<file path="config.mk">
export PLATFORM = asap7
export DESIGN_NAME = pow_cntr
export DESIGN_NICKNAME = d
export VERILOG_FILES = /design/src/rtl/pow_pkg.sv /design/src/rtl/pow_cntr_next.sv /design/src/rtl/pow_cntr.sv
export SDC_FILE = /design/constraint.sdc
export NUM_CORES = 1
export LEC_CHECK = 0
export BUFFER_PORTS_ARGS = -buffer_cell BUFx2_ASAP7_75t_R
export CAP_MARGIN = 20
export CORE_MARGIN = 1
export CORE_UTILIZATION = 40
export CORNER = TC
export DETAILED_ROUTE_END_ITERATION = 8
export PLACE_DENSITY = 0.81
export RECOVER_POWER = 100
export SLEW_MARGIN = 20
export SYNTH_ARGS = -nofsm -noshare
export SYNTH_HDL_FRONTEND = slang
export SYNTH_SLANG_ARGS = --single-unit
</file>
<file path="constraint.sdc">
# times in ps, capacitances in fF
create_clock -name clk -period 230 [get_ports clk]
set_clock_uncertainty 5 [all_clocks]
set_input_delay 23 -clock clk [delete_from_list [all_inputs] [get_ports clk]]
set_output_delay 23 -clock clk [all_outputs]
set_load 0.5 [all_outputs]
</file>
<file path="src/rtl/pow_pkg.sv">
// rtl/pow_pkg.sv - shared constants and helpers for the powlib counter family
package pow_pkg;

    // Step encodings for callers driving dx; truncate to the counter width at use.
    localparam int STEP_INC  = 1;
    localparam int STEP_DEC  = -1;
    localparam int STEP_HOLD = 0;

    // Bits needed to index n entries; pointer users size their counters with this.
    function automatic int clog2(input int n);
        int r;
        int v;
        r = 0;
        v = 1;
        while (v < n) begin
            v = v << 1;
            r = r + 1;
        end
        return r;
    endfunction

endpackage

</file>
<file path="src/rtl/pow_cntr_next.sv">
// rtl/pow_cntr_next.sv - next-count logic for pow_cntr; load path gated by POW_CNTR_LOAD_EN
module pow_cntr_next
    import pow_pkg::*;
#(
    parameter int W   = 16,
    parameter int EDX = 0
) (
    input  logic [W-1:0] cntr,
    input  logic         adv,
    input  logic         clr,
    input  logic         ld,
    input  logic [W-1:0] nval,
    input  logic [W-1:0] dx,
    output logic [W-1:0] nxt
);

    logic [W-1:0] step;

    assign step = (EDX != 0) ? dx : W'(STEP_INC);

`ifndef POW_CNTR_LOAD_EN
    // Load port is kept for a uniform port list but carries no logic in this build.
    logic unused_load;
    assign unused_load = ld ^ (^nval);
`endif

    // Clear beats load beats advance, so wrap-at-(D-1) pointers never clear-then-step.
    always_comb begin
        nxt = cntr;
        if (clr) begin
            nxt = '0;
        end
`ifdef POW_CNTR_LOAD_EN
        else if (ld) begin
            nxt = nval;
        end
`endif
        else if (adv) begin
            nxt = cntr + step;
        end
    end

endmodule

</file>
<file path="src/rtl/pow_cntr.sv">
// rtl/pow_cntr.sv - registered up/down counter; optional load via POW_CNTR_LOAD_EN
module pow_cntr
    import pow_pkg::*;
#(
    parameter int W    = 16,
    parameter int INIT = 0,
    parameter int EDX  = 0
) (
    input  logic         clk,
    input  logic         rst,
    output logic [W-1:0] cntr,
    input  logic         adv,
    input  logic         clr,
    input  logic [W-1:0] dx,
    input  logic         ld,
    input  logic [W-1:0] nval
);

    logic [W-1:0] nxt;

    pow_cntr_next #(
        .W   (W),
        .EDX (EDX)
    ) u_next (
        .cntr (cntr),
        .adv  (adv),
        .clr  (clr),
        .ld   (ld),
        .nval (nval),
        .dx   (dx),
        .nxt  (nxt)
    );

    // Reset is tested first so unknown control inputs cannot leak past it.
    always_ff @(posedge clk) begin
        if (!rst) begin
            cntr <= W'(INIT);
        end else begin
            cntr <= nxt;
        end
    end

endmodule

</file>
==> results of run 1 <==
[power by group]
group	switching (W)	total (W)	internal (W)
clock	0.0000273	0.0000487	0.0000214
combinational	0.00000409	0.00000758	0.00000348
sequential	0.000000344	0.0000824	0.0000821
total	0.0000318	0.000139	0.000107
[layer usage]
metal  vias up  GRT usage, %  part of all wire, %
M6           0             0                    0
M3          50          10.5                   49
M1         420             -                    -
M4          14          1.38                  6.7
M2         536          11.9                   40
M5           0          2.96                  4.6
M7           -             0                    0
[kinds of logic (layout without fill, tap and decap cells)]
group	Yosys count	after routing	share of synthesized area [%]
buf+inv	21	62	8.88
flops	16	16	38.9
xor+xnor	2	2	2.68
compound gates	20	20	17.4
simple gates	38	38	32.1
[critical path: stages, from the launching register on]
cell and delay (ps):
DFFHQNx1 62, BUFx3 25, OR4x1 37, OR5x1 45, OR3x1 33, AOI21x1 12
[through the flow]
step	hold slack, ps	setup WS, ps
2_1_floorplan	25.5	1.57
3_3_place_gp	48.7	-6.26
3_5_place_dp	48.8	-7.92
4_1_cts	4.30	-2.77
5_1_grt	5.12	-4.87
6_report	4.88	1.38
[path summary, 6_finish.rpt]
kind | cells past startpoint | end | slack, ps
max | 5 | cntr[15] | 1
min | 4 | cntr[15] | 5
max reg2reg | 5 | cntr[15] | 1
min reg2reg | 3 | cntr[15] | 63
[cell usage after synthesis]
master / instances / share of area (%)
AND4x1: 2 / 1.7
OR4x2: 1 / 0.97
OR3x1: 8 / 5.8
AND2x2: 3 / 2.2
XNOR2x2: 2 / 2.7
AOI21x1: 2 / 1.9
AO21x2: 1 / 0.85
BUFx2: 1 / 0.61
NAND2x1: 2 / 1.5
BUFx6f: 1 / 1.2
AND3x2: 3 / 2.6
NOR2x1: 1 / 0.73
OAI21x1: 4 / 3.9
AND5x2: 1 / 2.4
AND5x1: 3 / 2.9
AO21x1: 4 / 2.9
OA21x2: 8 / 6.8
INVx1: 18 / 6.6
INVx2: 1 / 0.49
DFFHQNx1: 16 / 39
OA211x2: 1 / 0.97
AND3x1: 4 / 2.9
OR5x1: 3 / 2.9
OR4x1: 3 / 2.6
OR2x2: 4 / 2.9
[area by class of cell]
class / instances / area (sq um) / area share, %
Clock buffer: 4 / 0.335 / 2.05
Inverter: 19 / 0.846 / 5.17
Multi-Input combinational cell: 60 / 6.27 / 38.3
Sequential cell: 16 / 4.67 / 28.5
Tap cell: 38 / 1.11 / 6.77
Timing Repair Buffer: 39 / 3.13 / 19.2
[what timing repair did]
| item | CTS | global route |
|---|---|---|
| endpoints found under the setup margin | 3 | 6 |
| gates cloned | 0 | 0 |
| setup buffers | 4 | 0 |
| pin swaps | 4 | 4 |
| gates resized for setup | 1 | 0 |
| hold buffers | 1 | 0 |
| endpoints found under the hold margin | 1 | 0 |
==> out/summary.txt, run 1 <==
Post-synthesis cell area - 12.0 sq um
DRC - 0
Most common cell after layout, fill and taps aside - BUFx2
Gr usage total - 5.47%
Top reg by flops - cntr
Max reg flops - 16
CP startpoint - cntr[4]
Max Cap Viol - 0
Critical Path Sink Type - flop
Endpoints failing hold - 0
Total power - 0.000139 W
Routed len/inst - 1.36 um
Syn Area/Cell - 0.124 sq um
Wl on M2 - 96 um
Clk sink count - 16
Max Freq - 4370 MHz
Remaining antenna violation count - 0
Die H - 7.47 um
RSZ-0062 raised after global routing - true
M4 WL - 16 um
Design area - 16.4 sq um
Root Buffer - BUFx2
Die Width - 7.47 um
YS warnings - 1
Die area - 55.8 sq um
Final period util - 99.4%
Share of layout cells above drive strength 1 - 50.0%
#FFs+latches synth - 16
Final TNS setup - 0 ps
Area growth syn-to-layout - 36.5%
Fin crit period - 229 ps
Clk pin slew, worst setup/hold paths - 30 ps
Most frequent cells in the layout - BUFx2 (26), INVx1 (18), DFFHQNx1 (16)
Vias - 1020
Layout fillers - 155
FF-to-FF Start - cntr[4]
Final cell count without fillers - 176
Mapped Cells - 97
Crit start category - flop
Ports - 53
Vias per inst - 5.80
First-pass GRT wire length - 403 um
Worst path required time - 261 ps
DP Area - 15.6 sq um
Global placer's final weighted congestion - 0.468
Slew HR - 83.9%
Syn_nets - 134
Htree depth - 1
Final setup fails - 0
Vias in the first global route - 975
Total gr overflow - 0
Ant diodes - 0
Largest net degree at the start of global routing - 15
Final Max Tran Viols - 0
Worst-Margin Slew - 51.4 ps
Post-synthesis cell type count - 25
Crit Path Max Fanout - 3
Iter 0 DRT Violations - 12
Power Density - 8480 nW/um^2
Largest regs - cntr x16
CTS Buf Count - 3
Initial Utilization - 43.3%
VDD IR-drop max - 4.82 mV
Worst Path Arrival - 259 ps
Num rows - 19
Sequential-to-total area share from yosys stat - 38.9%
DP HPWL - 181 um
Leak - 17.3 nW
Nets - 176
DR WL M3 - 116 um
# placed instances - 167
HP Class - in2reg
Core region area - 27.7 sq um
Detailed Routing Iterations Pass 1 - 3
Type of the worst setup path - reg2reg
Util after Layout - 59.1%
Total wire length - 239 um
Port Buffers - 19
Max clock buf depth - 2
CTS tree - done
Status - finished, final reports clean
Hold wc startpoint - clr
Clk Latency, worst-skew pair - 45 ps
Note: power is estimated with default switching activity, not from simulation.
==> inputs of run 2 (changes only) <==
--- a/config.mk
+++ b/config.mk
@@ -11,6 +11,7 @@
 export CORE_UTILIZATION = 40
 export CORNER = TC
 export DETAILED_ROUTE_END_ITERATION = 8
+export HOLD_SLACK_MARGIN = 10.0
 export PLACE_DENSITY = 0.81
 export RECOVER_POWER = 100
 export SLEW_MARGIN = 20
==> out/summary.txt, run 2 (synthesis results as in run 1) <==
Power Internal - 0.000107 W (+0.20%)
Fin crit period - 228 ps (-0.328 ps)
Die Width - 7.47 um (unchanged)
Highest Signal Layer - M5
DP HPWL - 181 um (unchanged)
Detailed Routing Iterations Pass 1 - 3 (unchanged)
NetSw - 0.0000322 W (+1.5%)
CP startpoint - cntr[4]
Worst Reg-to-Reg Cells - 5 (unchanged)
VDD IR-drop max - 4.81 mV (-0.19%)
Initial Utilization - 43.3% (unchanged)
Type of the worst setup path - reg2reg
Share of layout cells above drive strength 1 - 50.4% (+0.36 points)
Largest net degree at the start of global routing - 15 (unchanged)
Root Buffer - BUFx2
Switching Share - 23.1% (+0.22 points)
DR WL M3 - 119 um (+2.6%)
Final period util - 99.3% (-0.14 points)
Htree depth - 1 (unchanged)
FF-to-FF Start - cntr[4]
Vias - 1022 (+0.20%)
Ant diodes - 0 (unchanged)
Crit start category - flop
CTS tree - done
Max clock buf depth - 2 (unchanged)
Largest regs - cntr x16
Area growth syn-to-layout - 37.1%
Max reg flops - 16 (unchanged)
Endpoints failing hold - 0 (unchanged)
Combinational power share - 5.7% (+0.2 points)
Vias in the first global route - 978 (+0.31%)
DP Worst Slack - -7.92 ps (unchanged)
M4 WL - 15 um (-6.3%)
Crit Path Max Fanout - 3 (unchanged)
Seq pwr share - 59.1% (-0.3 points)
RSZ-0062 raised after global routing - true
Remaining antenna violation count - 0 (unchanged)
First-pass GRT wire length - 404 um (+0.25%)
Clk Latency, worst-skew pair - 45 ps (about the same)
Status - finished, final reports clean
Slew HR - 83.5% (-0.46 points)
Most common cell after layout, fill and taps aside - BUFx2
Total gr overflow - 0 (unchanged)
Ports - 53 (unchanged)
Clock power share - 35.2% (about the same)
Core region area - 27.7 sq um (unchanged)
Critical Path End - cntr[15]
Die H - 7.47 um (unchanged)
Nets - 177 (+0.57%)
Layout fillers - 155 (unchanged)
Num rows - 19 (unchanged)
Worst-Margin Slew - 52.8 ps (+1.46 ps)
CTS Buf Count - 3 (unchanged)
Iter 0 DRT Violations - 12 (unchanged)
Register-to-Register Setup Slack - 2 ps (about the same)
Clk sink count - 16 (unchanged)
Max Freq - 4380 MHz (+0.14%)
Wl on M2 - 95 um (-1.0%)
Routed len/inst - 1.36 um (+0.27%)
Max Cap Viol - 0 (unchanged)
Die area - 55.8 sq um (unchanged)
Final Max Tran Viols - 0 (unchanged)
Gr usage total - 5.48% (+0.013 points)
Worst r2r dst - cntr[15]
HP Class - in2reg
Worst path required time - 261 ps (about the same)
Most frequent cells in the layout - BUFx2 (27), INVx1 (18), DFFHQNx1 (16)
Port Buffers - 19 (unchanged)
Worst Path Arrival - 259 ps (about the same)
Leak - 17.4 nW (+0.50%)
Clk pin slew, worst setup/hold paths - 30 ps (about the same)
Vias per inst - 5.77 (-0.37%)
DRC - 0 (unchanged)
Critical Path Sink Type - flop
Top reg by flops - cntr
Final setup margin - 1.71 ps (+0.328 ps)
Final TNS setup - 0 ps (unchanged)
Total wire length - 241 um (+0.84%)
Power Density - 8480 nW/um^2 (about the same)
Global placer's final weighted congestion - 0.468 (unchanged)
Final setup fails - 0 (unchanged)
==> run 2: cell count changes in the layout (fill, tap and decap cells not counted) <==
cell / delta
BUFx2: +1
==> run 2: worst min path at each step <==
stage                     startpoint  endpoint  slack (ps)  cells after the start
after CTS                        adv   cntr[0]          12                      3
after global placement           rst  cntr[15]          49                      3
after floorplan                  rst  cntr[15]          26                      2
final                            adv   cntr[0]          12                      3
after global routing             adv   cntr[0]          10                      3
after detailed placement         rst  cntr[15]          49                      3
==> run 2: layout make-up <==
| type | count | area, sq um | area share (%) |
|---|---|---|---|
| sequential | 16 | 4.67 | 28.4 |
| timing repair buffer | 40 | 3.21 | 19.5 |
| clock buffer | 4 | 0.335 | 2.04 |
| inverter | 19 | 0.846 | 5.15 |
| multi-input combinational | 60 | 6.27 | 38.2 |
| tap | 38 | 1.11 | 6.74 |
==> run 2: per-layer routing <==
layer  up-vias  GRT usage, %
M7           -             0
M6           0             0
M5           0          2.96
M4          14          1.38
M3          46          10.5
M2         540          11.9
M1         422             -
==> run 2: timing repair <==
action | 4_1_cts | 5_1_grt
pin swaps | 4 | 4
setup endpoints to repair | 3 | 6
hold buffers | 2 | 0
hold endpoints to repair | 3 | 0
setup buffers | 4 | 0
resized for setup | 1 | 0
==> run 2: power by group through the flow <==
stage | logic, W | clock network [W] | registers [W]
finish | 0.00000789 | 0.0000491 | 0.0000824
global route | 0.00000823 | 0.0000523 | 0.0000824
CTS | 0.00000798 | 0.0000496 | 0.0000824
detailed placement | 0.00000738 | 0 | 0.0000860
global placement | 0.00000724 | 0 | 0.0000860
floorplan | 0.00000387 | 0 | 0.0000862
==> run 2: critical path, stage by stage, from the launching register on <==
cell      delay [ps]
DFFHQNx1          62
BUFx3             25
OR4x1             37
OR5x1             45
OR3x1             33
AOI21x1           12
==> run 2: stage by stage <==
step	total power, W	cells	util [%]	hold WS (ps)	instance area, sq um
after detailed placement	0.0000934	167	56.4	48.8	15.6
after global routing	0.000143	177	59.3	10.3	16.4
after CTS	0.000140	177	59.5	12.1	16.5
after floorplan	0.0000901	97	-	25.5	12.0
final	0.000139	177	59.3	12.3	16.4
after global placement	0.0000933	167	56.4	48.7	15.6
==> inputs of run 3 (changes only) <==
--- a/config.mk
+++ b/config.mk
@@ -6,13 +6,12 @@
 export NUM_CORES = 1
 export LEC_CHECK = 0
 export BUFFER_PORTS_ARGS = -buffer_cell BUFx2_ASAP7_75t_R
-export CAP_MARGIN = 20
 export CORE_MARGIN = 1
 export CORE_UTILIZATION = 40
 export CORNER = TC
 export DETAILED_ROUTE_END_ITERATION = 8
 export HOLD_SLACK_MARGIN = 10.0
-export PLACE_DENSITY = 0.81
+export PLACE_DENSITY = 0.76
 export RECOVER_POWER = 100
 export SLEW_MARGIN = 20
 export SYNTH_ARGS = -nofsm -noshare
==> out/summary.txt, run 3 (synthesis results as in run 1) <==
Status - finished, violations left
Failing checks - negative setup slack
Max Freq - 4270 MHz (-2.6%)
Most common cell after layout, fill and taps aside - BUFx2
# placed instances - 165 (-1.2%)
Ant diodes - 0 (unchanged)
Critical Path Sink Type - flop
Vias in the first global route - 988 (+1.0%)
RSZ-0062 raised after global routing - true
Final cell count without fillers - 172 (-2.8%)
Iter 0 DRT Violations - 25 (+13)
Num rows - 19 (unchanged)
Worst path required time - 258 ps (-3 ps)
Layout fillers - 156 (+0.65%)
Slew HR - 82.7% (-0.83 points)
Crit Path Max Fanout - 8 (+5)
DRC - 0 (unchanged)
Endpoints failing hold - 0 (unchanged)
Die area - 55.8 sq um (unchanged)
Die H - 7.47 um (unchanged)
Global placer's final weighted congestion - 0.494 (+5.4%)
VDD IR-drop max - 5.16 mV (+7.4%)
Ports - 53 (unchanged)
Core region area - 27.7 sq um (unchanged)
Total wire length - 248 um (+2.9%)
Largest net degree at the start of global routing - 15 (unchanged)
Total gr overflow - 0 (unchanged)
Clk Latency, worst-skew pair - 44 ps (about the same)
Max Cap Viol - 0 (unchanged)
Max reg flops - 16 (unchanged)
Final period util - 102% (+2.6 points)
Final setup fails - 3 (+3)
Worst-Margin Slew - 55.5 ps (+2.65 ps)
Vias - 1024 (+0.20%)
Max clock buf depth - 2 (unchanged)
Initial Utilization - 43.3% (unchanged)
CTS tree - done
Root Buffer - BUFx2
Hold Path Cell Cnt - 3 (unchanged)
Most frequent cells in the layout - BUFx2 (30), INVx1 (18), DFFHQNx1 (16)
Remaining antenna violation count - 0 (unchanged)
Top reg by flops - cntr
Area growth syn-to-layout - 32.4%
CP max-delay cell - DFFHQNx1
Fin crit period - 234 ps (+5.99 ps)
Leak - 16.0 nW (-8.0%)
Worst Path Arrival - 262 ps (+3 ps)
Final Max Tran Viols - 0 (unchanged)
Clk pin slew, worst setup/hold paths - 27 ps (-3 ps)
Detailed Routing Iterations Pass 1 - 2 (-1)
Die Width - 7.47 um (unchanged)
Final setup margin - -4.28 ps (-5.99 ps)
Crit path largest cell delay - 68 ps (+6 ps)
DP HPWL - 184 um (+1.7%)
Critical path, cell by cell - OR2x2 -> OR5x2 -> OR3x1 -> AOI21x1
Type of the worst setup path - reg2reg
Nets - 173 (-2.3%)
DP Worst Slack - -9.98 ps (-2.06 ps)
Htree depth - 1 (unchanged)
Largest regs - cntr x16
Crit start category - flop
CTS Buf Count - 3 (unchanged)
HP Class - in2reg
Clk sink count - 16 (unchanged)
Routed len/inst - 1.44 um (+5.9%)
Gr usage total - 5.64% (+0.15 points)
First-pass GRT wire length - 418 um (+3.5%)
Share of layout cells above drive strength 1 - 48.5% (-1.9 points)
Power Density - 8150 nW/um^2 (-3.9%)
Port Buffers - 19 (unchanged)
Worst Reg-to-Reg Cells - 4 (-1)
Vias per inst - 5.95 (+3.1%)
## run 3: changes by cell type in the layout (fill, tap and decap cells not counted)
| cell | before | now |
|---|---|---|
| BUFx2 | 27 | 30 |
| BUFx3 | 15 | 9 |
| BUFx6f | 1 | 0 |
| BUFx4f | 1 | 0 |
## run 3: path summary, 6_finish.rpt
path / startpoint / to / slack [ps]
worst max register to register: cntr[3] / cntr[8] / -4
worst min register to register: cntr[15] / cntr[15] / 61
worst max-delay path: cntr[3] / cntr[8] / -4
worst min-delay path: adv / cntr[0] / 15
## run 3: worst max-delay path: cells and delay by family, from the launching register on
family	cells	cell delay (ps)
AND/OR/NAND/NOR	3	136
flip-flops	1	68
AO/OA/AOI/OAI	1	14
## run 3: report_power, final
part | internal (W) | switching, W
Clock | 0.0000136 | 0.0000254
Sequential | 0.0000821 | 0.000000401
Combinational | 0.00000366 | 0.00000413
Total | 0.0000994 | 0.0000300
## run 3: through the flow
| stage | hold slack, ps | power (W) | cell area, sq um | utilization [%] | setup TNS [ps] |
|---|---|---|---|---|---|
| finish | 14.7 | 0.000129 | 15.9 | 57.3 | -8.13 |
| global route | 13.1 | 0.000132 | 15.9 | 57.3 | -22.7 |
| CTS | 14.4 | 0.000129 | 15.8 | 56.9 | -7.13 |
| detailed placement | 49.4 | 0.0000933 | 15.4 | 55.6 | -18.9 |
| global placement | 48.7 | 0.0000932 | 15.4 | 55.6 | -8.57 |
| floorplan | 25.5 | 0.0000901 | 12.0 | - | 0 |
## run 3: layout make-up
cell class	instances	area, sq um	share of cell area (%)
Clock buffer	3	0.219	1.38
Timing Repair Buffer	36	2.76	17.4
Multi-Input combinational cell	60	6.27	39.5
Inverter	19	0.846	5.33
Sequential cell	16	4.67	29.4
Tap cell	38	1.11	6.99
## run 3: per-layer routing
| metal | vias to the layer above | GRT usage [%] | wire length (um) |
|---|---|---|---|
| M1 | 413 | - | - |
| M2 | 539 | 12.3 | 95 |
| M3 | 62 | 10.9 | 121 |
| M4 | 10 | 2.68 | 23 |
| M5 | 0 | 1.63 | 6 |
| M6 | 0 | 0 | 0 |
| M7 | - | 0 | 0 |
## run 3: what timing repair did
item                                   CTS  global route
setup buffers                            0             2
hold buffers                             2             0
endpoints found under the hold margin    1             0
pin swaps                                0             6
setup endpoints to repair                4             7
resized for setup                        1             0
